### config.mk
export PLATFORM = asap7
export DESIGN_NAME = debounce_bank
export DESIGN_NICKNAME = d
export VERILOG_FILES = /design/src/rtl/debounce_pkg.sv /design/src/rtl/debounce_channel.sv /design/src/rtl/debounce_bank.sv
export SDC_FILE = /design/constraint.sdc
export NUM_CORES = 1
export LEC_CHECK = 0
export BUFFER_PORTS_ARGS = -buffer_cell BUFx2_ASAP7_75t_R
export CAP_MARGIN = 10
export CELL_PAD_IN_SITES_DETAIL_PLACEMENT = 1
export CELL_PAD_IN_SITES_GLOBAL_PLACEMENT = 2
export CORE_MARGIN = 2
export CORE_UTILIZATION = 41
export CORNER = WC
export CTS_BUF_LIST = BUFx4_ASAP7_75t_R BUFx8_ASAP7_75t_R
export DETAILED_ROUTE_END_ITERATION = 7
export MAX_ROUTING_LAYER = M5
export PLACE_DENSITY = 0.82
export SETUP_SLACK_MARGIN = 40.0
export SLEW_MARGIN = 25
export SYNTH_ARGS = -nofsm -noshare
export SYNTH_HDL_FRONTEND = slang
export SYNTH_SLANG_ARGS = --single-unit
### constraint.sdc
# times in ps, capacitances in fF
create_clock -name clk -period 660 [get_ports clk]
set_input_delay 0 -clock clk [delete_from_list [all_inputs] [get_ports clk]]
set_output_delay 0 -clock clk [all_outputs]
set_load 1 [all_outputs]
### src/rtl/debounce_pkg.sv
// Shared definitions for the debounce bank: repeat FSM encoding and a width helper.
package debounce_pkg;

  typedef enum logic [1:0] {
    ST_IDLE   = 2'd0,
    ST_DELAY  = 2'd1,
    ST_REPEAT = 2'd2
  } rep_state_e;

  // Bits needed to hold values 0..max_val, never less than one.
  function automatic int width_for(input longint max_val);
    int w;
    w = 1;
    while ((longint'(1) << w) <= max_val) w++;
    return w;
  endfunction

endpackage

### src/rtl/debounce_channel.sv
// One button channel: synchroniser, stability-count debounce, edge strobes and auto-repeat FSM.
module debounce_channel
  import debounce_pkg::*;
#(
  parameter int SYNC_STAGES   = 2,
  parameter int STABLE_CYCLES = 1_000_000,
  parameter int REPEAT_DELAY  = 50_000_000,
  parameter int REPEAT_RATE   = 10_000_000
) (
  input  logic       clk,
  input  logic       rst_n,
  input  logic       in_raw,
  input  logic       repeat_en,
  output logic       level,
  output logic       press,
  output logic       release_strb,
  output logic       repeating,
  output logic [1:0] state_dbg
);

  localparam int MAX_TMR = (REPEAT_DELAY > REPEAT_RATE) ? REPEAT_DELAY : REPEAT_RATE;
  localparam int CW      = width_for(longint'(STABLE_CYCLES));
  localparam int TW      = width_for(longint'(MAX_TMR));

  localparam logic [CW-1:0] CNT_LAST   = CW'(STABLE_CYCLES - 1);
  localparam logic [TW-1:0] DELAY_LAST = TW'(REPEAT_DELAY - 1);
  localparam logic [TW-1:0] RATE_LAST  = TW'(REPEAT_RATE - 1);

  logic [SYNC_STAGES-1:0] sync_q, sync_d;
  logic [CW-1:0]          cnt_q, cnt_d;
  logic [TW-1:0]          tmr_q, tmr_d;
  logic                   level_q, level_d;
  logic                   press_q, press_d;
  logic                   release_q, release_d;
  logic                   repeating_q, repeating_d;
  rep_state_e             state_q, state_d;

  logic s;
  logic accept_rise;
  logic accept_fall;
  logic rep_tick;

  // Pure shift chain: nothing combinational between synchroniser flops.
  always_comb begin
    sync_d = {sync_q[SYNC_STAGES-2:0], in_raw};
    s      = sync_q[SYNC_STAGES-1];
  end

  // A disagreement must persist for STABLE_CYCLES edges; any agreement clears the count.
  always_comb begin
    level_d     = level_q;
    cnt_d       = cnt_q;
    accept_rise = 1'b0;
    accept_fall = 1'b0;
    if (s == level_q) begin
      cnt_d = '0;
    end else if (cnt_q == CNT_LAST) begin
      level_d     = s;
      cnt_d       = '0;
      accept_rise = s;
      accept_fall = ~s;
    end else begin
      cnt_d = cnt_q + 1'b1;
    end
  end

  always_comb begin
    state_d  = state_q;
    tmr_d    = tmr_q;
    rep_tick = 1'b0;
    case (state_q)
      ST_IDLE: begin
        if (accept_rise && repeat_en) begin
          state_d = ST_DELAY;
          tmr_d   = '0;
        end
      end
      ST_DELAY: begin
        if (tmr_q == DELAY_LAST) begin
          state_d  = ST_REPEAT;
          tmr_d    = '0;
          rep_tick = 1'b1;
        end else begin
          tmr_d = tmr_q + 1'b1;
        end
      end
      ST_REPEAT: begin
        if (tmr_q == RATE_LAST) begin
          tmr_d    = '0;
          rep_tick = 1'b1;
        end else begin
          tmr_d = tmr_q + 1'b1;
        end
      end
      default: begin
        state_d = ST_IDLE;
        tmr_d   = '0;
      end
    endcase
    // Release or disable wins over a timer expiring on the same edge.
    if (accept_fall || !repeat_en) begin
      state_d  = ST_IDLE;
      tmr_d    = '0;
      rep_tick = 1'b0;
    end
  end

  always_comb begin
    press_d     = accept_rise | rep_tick;
    release_d   = accept_fall;
    repeating_d = (state_d == ST_REPEAT);
  end

  always_ff @(posedge clk or negedge rst_n) begin
    if (!rst_n) begin
      sync_q      <= '0;
      cnt_q       <= '0;
      tmr_q       <= '0;
      level_q     <= 1'b0;
      press_q     <= 1'b0;
      release_q   <= 1'b0;
      repeating_q <= 1'b0;
      state_q     <= ST_IDLE;
    end else begin
      sync_q      <= sync_d;
      cnt_q       <= cnt_d;
      tmr_q       <= tmr_d;
      level_q     <= level_d;
      press_q     <= press_d;
      release_q   <= release_d;
      repeating_q <= repeating_d;
      state_q     <= state_d;
    end
  end

  assign level        = level_q;
  assign press        = press_q;
  assign release_strb = release_q;
  assign repeating    = repeating_q;
  assign state_dbg    = state_q;

endmodule

### src/rtl/debounce_bank.sv
// N independent button channels; the top only fans ports out to per-channel conditioners.
// release_strb carries the accepted 1->0 strobe (release is a reserved word).
module debounce_bank
  import debounce_pkg::*;
#(
  parameter int CHANNELS      = 5,
  parameter int SYNC_STAGES   = 2,
  parameter int STABLE_CYCLES = 1_000_000,
  parameter int REPEAT_DELAY  = 50_000_000,
  parameter int REPEAT_RATE   = 10_000_000
) (
  input  logic                  clk,
  input  logic                  rst_n,
  input  logic [CHANNELS-1:0]   in,
  input  logic [CHANNELS-1:0]   repeat_en,
  output logic [CHANNELS-1:0]   level,
  output logic [CHANNELS-1:0]   press,
  output logic [CHANNELS-1:0]   release_strb,
  output logic [CHANNELS-1:0]   repeating,
  output logic [2*CHANNELS-1:0] dbg_state
);

  for (genvar i = 0; i < CHANNELS; i++) begin : g_ch
    debounce_channel #(
      .SYNC_STAGES  (SYNC_STAGES),
      .STABLE_CYCLES(STABLE_CYCLES),
      .REPEAT_DELAY (REPEAT_DELAY),
      .REPEAT_RATE  (REPEAT_RATE)
    ) u_ch (
      .clk         (clk),
      .rst_n       (rst_n),
      .in_raw      (in[i]),
      .repeat_en   (repeat_en[i]),
      .level       (level[i]),
      .press       (press[i]),
      .release_strb(release_strb[i]),
      .repeating   (repeating[i]),
      .state_dbg   (dbg_state[2*i +: 2])
    );
  end

endmodule
==> run_results.csv, run 1 <==
group,metric,value,unit
clock_tree,cts-root-buf,"BUFx8",
placed_design,port_buffers,41,
clock_tree,numCtsBuffers,37,
critical_path,crit_arrival,692,ps
global_route,grt.overflow.total,0,
critical_path,cp_data_required_time,746,ps
sta,tightest_slew,216,ps
sta,finClkSkew,10.1,ps
final_layout,final_util,48.5,%
routing,wire_per_inst,2.00,µm
final_layout,final_area,235,µm²
die,initial_core_util,41.8,%
clock_tree,cts.htree.levels,2,
final_layout,seq_area,100,µm²
sta,fin_hold_ws,-4.17,ps
sta,rsz0062_at_grt,"false",
run,cap_violations,0,
sta,clock.fmax,1650,MHz
routing,ant_nets,0,
critical_path,path_cells,"OR5x1 > OR3x1 > OR5x2 > OR3x1 > OR3x1 > OR2x2 > AOI221x1",
clock_tree,clock_sinks,265,
synthesis,synthAdderAreaFrac,0,%
placed_design,placed_area,220,µm²
synthesis,netlist_area,203,µm²
critical_path,r2r_slack,53,ps
die,row_count,81,
final_layout,syn2layout_area_growth,15.9,%
critical_path,r2r_end,"g_ch[2].u_ch.tmr_q[24]",
clock_tree,path_clk_slew,23,ps
routing,wl,3.85,mm
power_and_ir_drop,power.total,0.604,mW
synthesis,synth_compound_area_share,8.93,%
power_and_ir_drop,worst_ir_drop_vdd,0.960,mV
routing,dr_wl_m3,1.92,mm
global_route,grt_pass1_wl,6.30,mm
final_layout,drive_gt1_share,26.8,%
synthesis,yosysUniqueCellTypes,37,
sta,slew_headroom,32.6,%
hold_path,hold_class,"in2async",
routing,dr_total_vias,13502,
routing,dr.pass1.iters,4,
critical_path,cpPeakStageDelay,108,ps
routing,m2_length,1.64,mm
power_and_ir_drop,p_per_area,2570,mW/mm²
power_and_ir_drop,leakage,2410,nW
sta,tns,0,ps
routing,drt_iter0_markers,311,
synthesis,ys_ff_latch,265,
sta,setup_viol,0,
sta,finalHoldViolCount,3,
sta,finalCritPeriodShare,91.9,%
die,dieArea,688,µm²
run_status,outcome,"finished, violations left",
placed_design,place.gp.congestion,0.596,
final_layout,num-fill-cells,3108,
critical_path,cpMostUsedCell,"OR3x1",
critical_path,cp_slowest_cell,"OR5x2",
synthesis,synth-xor-area-share,4.91,%
final_layout,antennaDiodeCount,0,
critical_path,crit_type,"reg2reg",
critical_path,startpoint_type,"flop",
placed_design,place_hpwl,2.56,mm
clock_tree,clk_latency,121,ps
global_route,grt_max_degree,84,
critical_path,r2r-start,"g_ch[2].u_ch.tmr_q[3]",
routing,route.m4.wl,210,µm
final_layout,multiInputGateArea,90.9,µm²
global_route,grtUsageTotal,8.58,%
critical_path,worst_setup_path_end_kind,"flop",
die,ioPinCount,42,
sta,drv_slew,0,
synthesis,ys_warn_count,1,
critical_path,crit_fanout,9,
die,core,484,µm²
synthesis,avgSynthCellArea,0.150,µm²
routing,drc,0,
die,fp.dieW,26.2,µm
run_status,violations,"negative hold slack",
synthesis,synth_comb_area_leader,"simple AND/OR/NAND/NOR gates",
clock_tree,cts_tree,"done",
final_layout,layout_common_cells,"265 x DFFASRHQNx1, 265 x TIEHIx1, 155 x AND3x1",
synthesis,synthSimpleGateAreaFrac,30.8,%
die,die_h,26.2,µm
routing,avgViaCountPerCell,7.02,
synthesis,synthCells,1352,
global_route,grt_pass1_vias,13065,
sta,post-route-min-period,607,ps
synthesis,ys_seq_area_share,49.6,%
critical_path,r2r_cells,7,
clock_tree,clock_path_buffers,3,
final_layout,nNetsFinal,1749,
==> timing repair <==
action	CTS	global route
cloned	2	2
hold endpoints to repair	110	0
pin swaps	3	7
setup buffers	1	16
hold buffers	46	0
endpoints found under the setup margin	27	37
==> area by class of cell <==
type | instances | area share, %
flip-flops and latches | 265 | 42.8
multi-input cells | 893 | 38.7
repair buffers | 159 | 5.16
tie cells | 265 | 4.94
clock buffers | 54 | 3.81
inverters | 116 | 2.16
well taps | 162 | 2.01
clock inverters | 9 | 0.360
==> worst max-delay path by stage <==
stage | from | endpoint | slack [ps] | depth (start not counted)
floorplan | g_ch[2].u_ch.cnt_q[1] | g_ch[2].u_ch.tmr_q[12] | 15 | 10
global placement | g_ch[0].u_ch.cnt_q[2] | g_ch[0].u_ch.tmr_q[18] | 36 | 7
detailed placement | g_ch[2].u_ch.cnt_q[2] | g_ch[2].u_ch.tmr_q[16] | 27 | 8
CTS | g_ch[0].u_ch.cnt_q[2] | g_ch[0].u_ch.tmr_q[18] | 36 | 7
global route | g_ch[0].u_ch.cnt_q[4] | g_ch[0].u_ch.tmr_q[10] | 40 | 7
finish | g_ch[2].u_ch.tmr_q[3] | g_ch[2].u_ch.tmr_q[24] | 53 | 7
==> cell usage after synthesis <==
cell type | n | area [µm²]
NAND3x1 | 1 | 0.160
INVx1 | 116 | 5.07
DFFASRHQNx1 | 265 | 100
NOR2x1 | 29 | 2.54
OR2x2 | 47 | 4.11
OR3x1 | 103 | 9.01
XNOR2x2 | 25 | 4.01
AND3x2 | 2 | 0.204
AO21x1 | 19 | 1.66
AND2x2 | 75 | 6.56
AO32x1 | 3 | 0.350
NAND2x2 | 1 | 0.146
OA211x2 | 24 | 2.80
BUFx6f | 2 | 0.292
OR4x1 | 52 | 5.31
OR2x4 | 1 | 0.117
BUFx2 | 73 | 5.32
AO33x2 | 1 | 0.146
AO31x2 | 1 | 0.233
NAND2x1 | 111 | 9.71
NOR3x1 | 11 | 1.76
AND3x1 | 155 | 13.6
BUFx12f | 2 | 0.525
OR5x1 | 38 | 4.43
OR4x2 | 1 | 0.117
BUFx3 | 4 | 0.350
TIEHIx1 | 1 | 0.0437
XOR2x2 | 37 | 5.93
AOI221x1 | 2 | 0.408
AO22x1 | 2 | 0.262
OR5x2 | 2 | 0.262
OAI21x1 | 66 | 7.70
AND5x1 | 9 | 1.05
AOI211x1 | 8 | 1.40
OA21x2 | 26 | 2.65
AOI21x1 | 4 | 0.467
AND4x1 | 33 | 3.37
==> metrics by stage <==
stage / instances / setup slack (ps) / hold slack [ps]
floorplan: 1616 / 15.3 / -28.2
global placement: 1793 / 36.1 / 6.77
detailed placement: 1793 / 27.4 / 6.98
CTS: 1905 / 36.0 / 2.53
global route: 1923 / 40.0 / 2.22
finish: 1923 / 53.4 / -4.17
==> flip-flops by register name, indices dropped and copies added, names as in the netlist <==
register / flops
g_ch.u_ch.release_strb: 5
g_ch.u_ch.repeating: 5
g_ch.u_ch.tmr_q: 130
g_ch.u_ch.level: 5
g_ch.u_ch.state_dbg: 5
g_ch.u_ch.sync_q: 10
g_ch.u_ch.press: 5
g_ch.u_ch.cnt_q: 100
==> cell families (layout without fill, tap and decap cells) <==
logic type / after synthesis / in the layout
AOI/OAI and AO/OA: 156 / 159
xor gates and xnor gates: 62 / 62
and+or+nand+nor: 671 / 672
buffers and inverters: 197 / 338
DFF: 265 / 265
other: 1 / 265
==> routing by layer <==
layer | track usage, % | up-vias | share of wire (%)
M7 | - | - | 0
M6 | - | 0 | 0
M5 | 1.50 | 0 | 2.2
M4 | 1.53 | 75 | 5.5
M3 | 13.4 | 424 | 50
M2 | 15.7 | 7816 | 43
M1 | - | 5187 | -
==> report_power, final <==
| part | switching [mW] | internal, mW |
|---|---|---|
| Sequential | 0.00182 | 0.210 |
| Combinational | 0.0301 | 0.0131 |
| Clock | 0.140 | 0.206 |
==> critical path, delay by kind of cell (launching register included) <==
family / cells / cell delay, ps
flip-flops: 1 / 105
AO/OA/AOI/OAI: 1 / 22
AND/OR/NAND/NOR: 6 / 445
(Power assumes the default switching activity.)
==> run 2, diff against run 1 <==
CORE_MARGIN = not set   (was 2)
CORE_UTILIZATION = 45   (was 41)
PLACE_DENSITY = 0.85   (was 0.82)
clock period = 590 ps   (was 660 ps; I/O delays follow)
==> run 2 against run 1 <==
Compared with the run above: the flow finishes with violations (negative setup slack); first-iteration DRC count fell by 11%; clock power rose by 9.8%; global-route usage rose by 3.2 points; critical endpoint is now g_ch[2].u_ch.tmr_q[9].
==> run_results.csv, run 2 (synthesis gave the netlist of run 1 again) <==
group,metric,value,unit
run_status,outcome,"finished, violations left",
run_status,violations,"negative setup slack",
clock_tree,cts.htree.levels,2,
clock_tree,cts_tree,"done",
final_layout,nNetsFinal,1907,
hold_path,hold_class,"in2async",
routing,wl,4.00,mm
critical_path,path_cells,"OR5x2 > OR5x1 > OR5x1 > BUFx3 > OA21x2 > OR4x1 > XOR2x2 > AND2x2",
sta,rsz0062_at_grt,"true",
routing,dr_wl_m3,2.07,mm
critical_path,startpoint_type,"flop",
critical_path,r2r_end,"g_ch[2].u_ch.tmr_q[9]",
routing,dr_total_vias,14229,
clock_tree,path_clk_slew,23,ps
sta,finalCritPeriodShare,101,%
critical_path,cpPeakStageDelay,92,ps
critical_path,path_buf_inv,1,
global_route,grt_max_degree,80,
sta,tightest_slew,223,ps
power_and_ir_drop,p_per_area,2730,mW/mm²
global_route,grt_pass1_vias,13839,
critical_path,critical_path.top_delay_family,"simple AND/OR/NAND/NOR gates",
sta,fin_ws,-7.26,ps
critical_path,r2r_cells,8,
sta,drv_slew,0,
final_layout,final_util,55.9,%
routing,route.m4.wl,221,µm
critical_path,cp_data_required_time,702,ps
power_and_ir_drop,power.total,0.679,mW
routing,drt_iter0_markers,276,
die,core,446,µm²
final_layout,largest_reg_flops,130,
die,initial_core_util,45.4,%
critical_path,cpMostUsedCell,"OR5x1",
die,row_count,78,
critical_path,worst_setup_path_end_kind,"flop",
sta,tns,-12.3,ps
sta,finClkSkew,9.41,ps
final_layout,syn2layout_area_growth,23.0,%
final_layout,regMostFlops,"g_ch.u_ch.tmr_q",
placed_design,place.gp.congestion,0.597,
routing,avgViaCountPerCell,6.86,
final_layout,layout_common_cells,"265 x DFFASRHQNx1, 265 x TIEHIx1, 256 x BUFx2",
placed_design,place_hpwl,2.61,mm
final_layout,multiInputGateArea,92.5,µm²
global_route,grt_pass1_wl,6.57,mm
sta,clock.fmax,1670,MHz
die,ioPinCount,42,
routing,m2_length,1.61,mm
final_layout,antennaDiodeCount,0,
critical_path,cp_slowest_cell,"DFFASRHQNx1",
critical_path,crit_fanout,4,
final_layout,drive_gt1_share,33.0,%
routing,dr.pass1.iters,4,
power_and_ir_drop,worst_ir_drop_vdd,1.64,mV
sta,finalHoldViolCount,0,
sta,slew_headroom,30.3,%
die,fp.dieW,23.2,µm
run,cap_violations,0,
critical_path,crit_type,"reg2reg",
power_and_ir_drop,leakage,2710,nW
sta,post-route-min-period,597,ps
critical_path,r2r-start,"g_ch[2].u_ch.cnt_q[4]",
clock_tree,numCtsBuffers,37,
routing,wire_per_inst,1.93,µm
clock_tree,clock_sinks,265,
die,die_h,23.2,µm
clock_tree,clk_latency,143,ps
die,dieArea,539,µm²
sta,fin_hold_ws,11.7,ps
global_route,grt.overflow.total,0,
final_layout,num-fill-cells,3119,
clock_tree,clock_path_buffers,3,
routing,drc,0,
routing,ant_nets,0,
global_route,grtUsageTotal,11.7,%
clock_tree,cts-root-buf,"BUFx4",
critical_path,crit_arrival,709,ps
sta,setup_viol,3,
critical_path,r2r_slack,-7,ps
final_layout,top_regs,"g_ch.u_ch.tmr_q (130), g_ch.u_ch.cnt_q (100), g_ch.u_ch.sync_q (10)",
final_layout,seq_area,100,µm²
placed_design,port_buffers,41,
placed_design,dp_slack,-22.6,ps
[run 2: cell types whose count changed in the layout (fill, tap and decap cells not counted), sizes merged]
cell / before / now
OR2: 48 / 49
CKINVDC: 1 / 0
NAND2: 113 / 112
INV: 124 / 120
OA21: 29 / 30
NOR2: 29 / 30
BUF: 213 / 372
AO21: 19 / 20
[run 2: worst min-delay path: cells and delay by family]
family                 cells  cell delay, ps
buffers and inverters      6             202
[run 2: how the worst max path moves through the flow]
stage	from	endpoint	slack, ps	cells past startpoint
finish	g_ch[2].u_ch.cnt_q[4]	g_ch[2].u_ch.tmr_q[9]	-7	8
global placement	g_ch[2].u_ch.cnt_q[4]	g_ch[2].u_ch.tmr_q[3]	-16	8
floorplan	g_ch[2].u_ch.cnt_q[1]	g_ch[2].u_ch.tmr_q[12]	-55	10
detailed placement	g_ch[2].u_ch.cnt_q[4]	g_ch[2].u_ch.tmr_q[3]	-23	8
CTS	g_ch[2].u_ch.cnt_q[3]	g_ch[2].u_ch.tmr_q[9]	-11	8
global route	g_ch[2].u_ch.cnt_q[4]	g_ch[2].u_ch.tmr_q[9]	-26	8
[run 2: cell type report]
type,instances,area share (%)
clock buffer,58,3.66
clock inverter,4,0.0995
inverter,116,2.04
multi-input combinational,896,37.1
sequential,265,40.3
tap,156,1.83
tie,265,4.65
timing repair buffer,314,10.2
[run 2: report_power, final]
group          switching, mW  leakage [nW]  internal (mW)
combinational         0.0366          2050         0.0218
sequential           0.00175           486          0.235
clock                  0.150           172          0.230
[run 2: routing by layer]
layer	part of all wire [%]	GRT usage (%)	vias to the layer above
M1	-	-	5506
M6	0	-	0
M4	5.5	1.58	83
M2	40	21.2	8184
M5	2.6	2.23	0
M7	0	-	-
M3	52	18.9	456
[run 2: repair_timing]
| item | CTS | global route |
|---|---|---|
| hold buffers | 59 | 1 |
| setup buffers | 46 | 29 |
| endpoints found under the setup margin | 100 | 98 |
| hold endpoints to repair | 293 | 1 |
| cloned | 5 | 3 |
| pin swaps | 52 | 38 |
[run 2: stage by stage]
stage                     area, µm²  instances
after global placement          226       1869
after global routing            249       2074
after floorplan                 215       1616
after CTS                       246       2041
final                           249       2074
after detailed placement        226       1869
==> run 3, diff against run 2 <==
CORE_MARGIN = 3   (was not set)
==> run 3 against run 2 <==
Compared with the run above: highest routed layer unchanged; hold slack improved by 3.6 ps; non-clock buffer count fell by 20; combinational power decreased by 3.6%; total power is essentially flat; the flow still finishes with violations (negative setup slack); critical endpoint is now g_ch[2].u_ch.tmr_q[3]; critical path type unchanged; clock-buffer cell count rose by 1.
==> run_results.csv, run 3 (synthesis gave the netlist of run 1 again) <==
group,metric,value,unit
routing,wl,4.08,mm
final_layout,top_regs,"g_ch.u_ch.tmr_q (130), g_ch.u_ch.cnt_q (100), g_ch.u_ch.sync_q (10)",
final_layout,nNetsFinal,1888,
final_layout,drive_gt1_share,32.3,%
critical_path,worst_setup_path_end_kind,"flop",
power_and_ir_drop,comb_power_share,8.6,%
global_route,grtUsagem2,15.3,%
die,ioPinCount,42,
global_route,grtUsageTotal,8.52,%
routing,route.m4.wl,268,µm
global_route,grt.overflow.total,0,
sta,post-route-min-period,598,ps
die,die_h,27.2,µm
die,core,440,µm²
die,initial_core_util,46.0,%
sta,slew_headroom,34.4,%
routing,ant_nets,0,
clock_tree,clk_latency,145,ps
sta,clock.fmax,1670,MHz
sta,fin_ws,-7.67,ps
routing,wire_per_inst,1.99,µm
routing,drt_iter0_markers,322,
final_layout,layout_common_cells,"265 x DFFASRHQNx1, 265 x TIEHIx1, 248 x BUFx2",
sta,finalHoldViolCount,0,
final_layout,regMostFlops,"g_ch.u_ch.tmr_q",
hold_path,hold_class,"in2reg",
global_route,m3_usage,13.6,%
final_layout,largest_reg_flops,130,
clock_tree,path_clk_slew,22,ps
sta,fin_hold_ws,15.3,ps
clock_tree,numCtsBuffers,37,
die,row_count,77,
clock_tree,clock_path_buffers,3,
clock_tree,clock_sinks,265,
global_route,grt.m4_usage,1.33,%
sta,tightest_slew,210,ps
final_layout,syn2layout_area_growth,22.2,%
die,fp.dieW,27.2,µm
routing,dr.pass1.iters,4,
power_and_ir_drop,leakage,2680,nW
critical_path,crit_fanout,5,
routing,dr_wl_m3,2.07,mm
routing,dr_total_vias,14261,
critical_path,r2r_slack,-8,ps
power_and_ir_drop,p_sw,0.188,mW
placed_design,place_hpwl,2.72,mm
clock_tree,cts-root-buf,"BUFx4",
run,cap_violations,0,
critical_path,startpoint_type,"flop",
power_and_ir_drop,p_seq_share,35.0,%
global_route,busiest_layer,"M2",
critical_path,cp_data_required_time,694,ps
global_route,grt_pass1_wl,6.64,mm
placed_design,place.gp.congestion,0.617,
sta,finClkSkew,13.0,ps
sta,rsz0062_at_grt,"true",
final_layout,final_util,56.2,%
run_status,violations,"negative setup slack",
die,dieArea,741,µm²
sta,setup_viol,8,
critical_path,crit_arrival,702,ps
sta,drv_slew,0,
critical_path,crit_type,"reg2reg",
final_layout,num-fill-cells,3058,
power_and_ir_drop,clkPwrFrac,56.4,%
routing,m2_length,1.63,mm
final_layout,antennaDiodeCount,0,
global_route,grt_max_degree,79,
power_and_ir_drop,p_sw_share,27.7,%
routing,drc,0,
routing,avgViaCountPerCell,6.94,
power_and_ir_drop,p_int,0.488,mW
global_route,grt_pass1_vias,13714,
power_and_ir_drop,p_per_area,2740,mW/mm²
run_status,outcome,"finished, violations left",
clock_tree,cts.htree.levels,2,
sta,finalCritPeriodShare,101,%
power_and_ir_drop,worst_ir_drop_vdd,1.98,mV
placed_design,port_buffers,41,
clock_tree,cts_tree,"done",
## run 3: worst paths after layout
| check | to | depth (start not counted) | start |
|---|---|---|---|
| max in group asynchronous | g_ch[2].u_ch.tmr_q[1] | 6 | rst_n |
| min in group asynchronous | g_ch[1].u_ch.cnt_q[19] | 6 | rst_n |
| worst min register to register | g_ch[3].u_ch.sync_q[1] | 1 | g_ch[3].u_ch.sync_q[0] |
| worst max register to register | g_ch[2].u_ch.tmr_q[3] | 8 | g_ch[2].u_ch.cnt_q[1] |
| worst max-delay path | g_ch[2].u_ch.tmr_q[3] | 8 | g_ch[2].u_ch.cnt_q[1] |
| worst min-delay path | g_ch[3].u_ch.sync_q[0] | 7 | in[3] |
## run 3: cell type report
class / instances / area (µm²) / area share (%)
tie cells: 265 / 11.6 / 4.68
clock inverters: 4 / 0.262 / 0.106
repair buffers: 294 / 23.6 / 9.54
inverters: 116 / 5.07 / 2.05
well taps: 154 / 4.49 / 1.81
flip-flops and latches: 265 / 100 / 40.6
multi-input cells: 897 / 92.7 / 37.5
clock buffers: 59 / 9.23 / 3.73
## run 3: timing repair
item,in CTS,in global routing
endpoints found under the hold margin,255,0
hold buffers,58,0
pin swaps,50,49
cloned,6,2
setup buffers,39,31
setup endpoints to repair,100,103
## run 3: critical path, stage by stage, from the launching register on
cell and delay [ps]:
DFFASRHQNx1 90, OR5x2 91, OR5x1 70, OR5x1 85
OA21x2 55, BUFx6f 35, OR4x2 71, NAND2x1 19
OA211x2 41
## run 3: per-stage QoR
stage	area, µm²	instances	TNS, ps	power, mW	setup slack [ps]
finish	247	2054	-33.5	0.679	-7.67
global route	247	2054	-269	0.706	-21.0
CTS	244	2021	-90.9	0.683	-12.2
detailed placement	225	1855	-31.0	0.290	-11.7
global placement	225	1855	-9.04	0.289	-7.13
floorplan	215	1616	-1164	0.275	-54.7
## run 3: per-layer routing
| metal | vias to the layer above | share of wire (%) |
|---|---|---|
| M7 | - | 0 |
| M6 | 0 | 0 |
| M5 | 0 | 2.5 |
| M4 | 88 | 6.6 |
| M3 | 524 | 51 |
| M2 | 8179 | 40 |
| M1 | 5470 | - |
## run 3: power by group through the flow
stage | registers (mW) | clock network [mW] | logic (mW)
global route | 0.238 | 0.405 | 0.0624
floorplan | 0.245 | 0 | 0.0307
finish | 0.238 | 0.383 | 0.0583
CTS | 0.238 | 0.389 | 0.0563
detailed placement | 0.243 | 0 | 0.0467
global placement | 0.243 | 0 | 0.0464
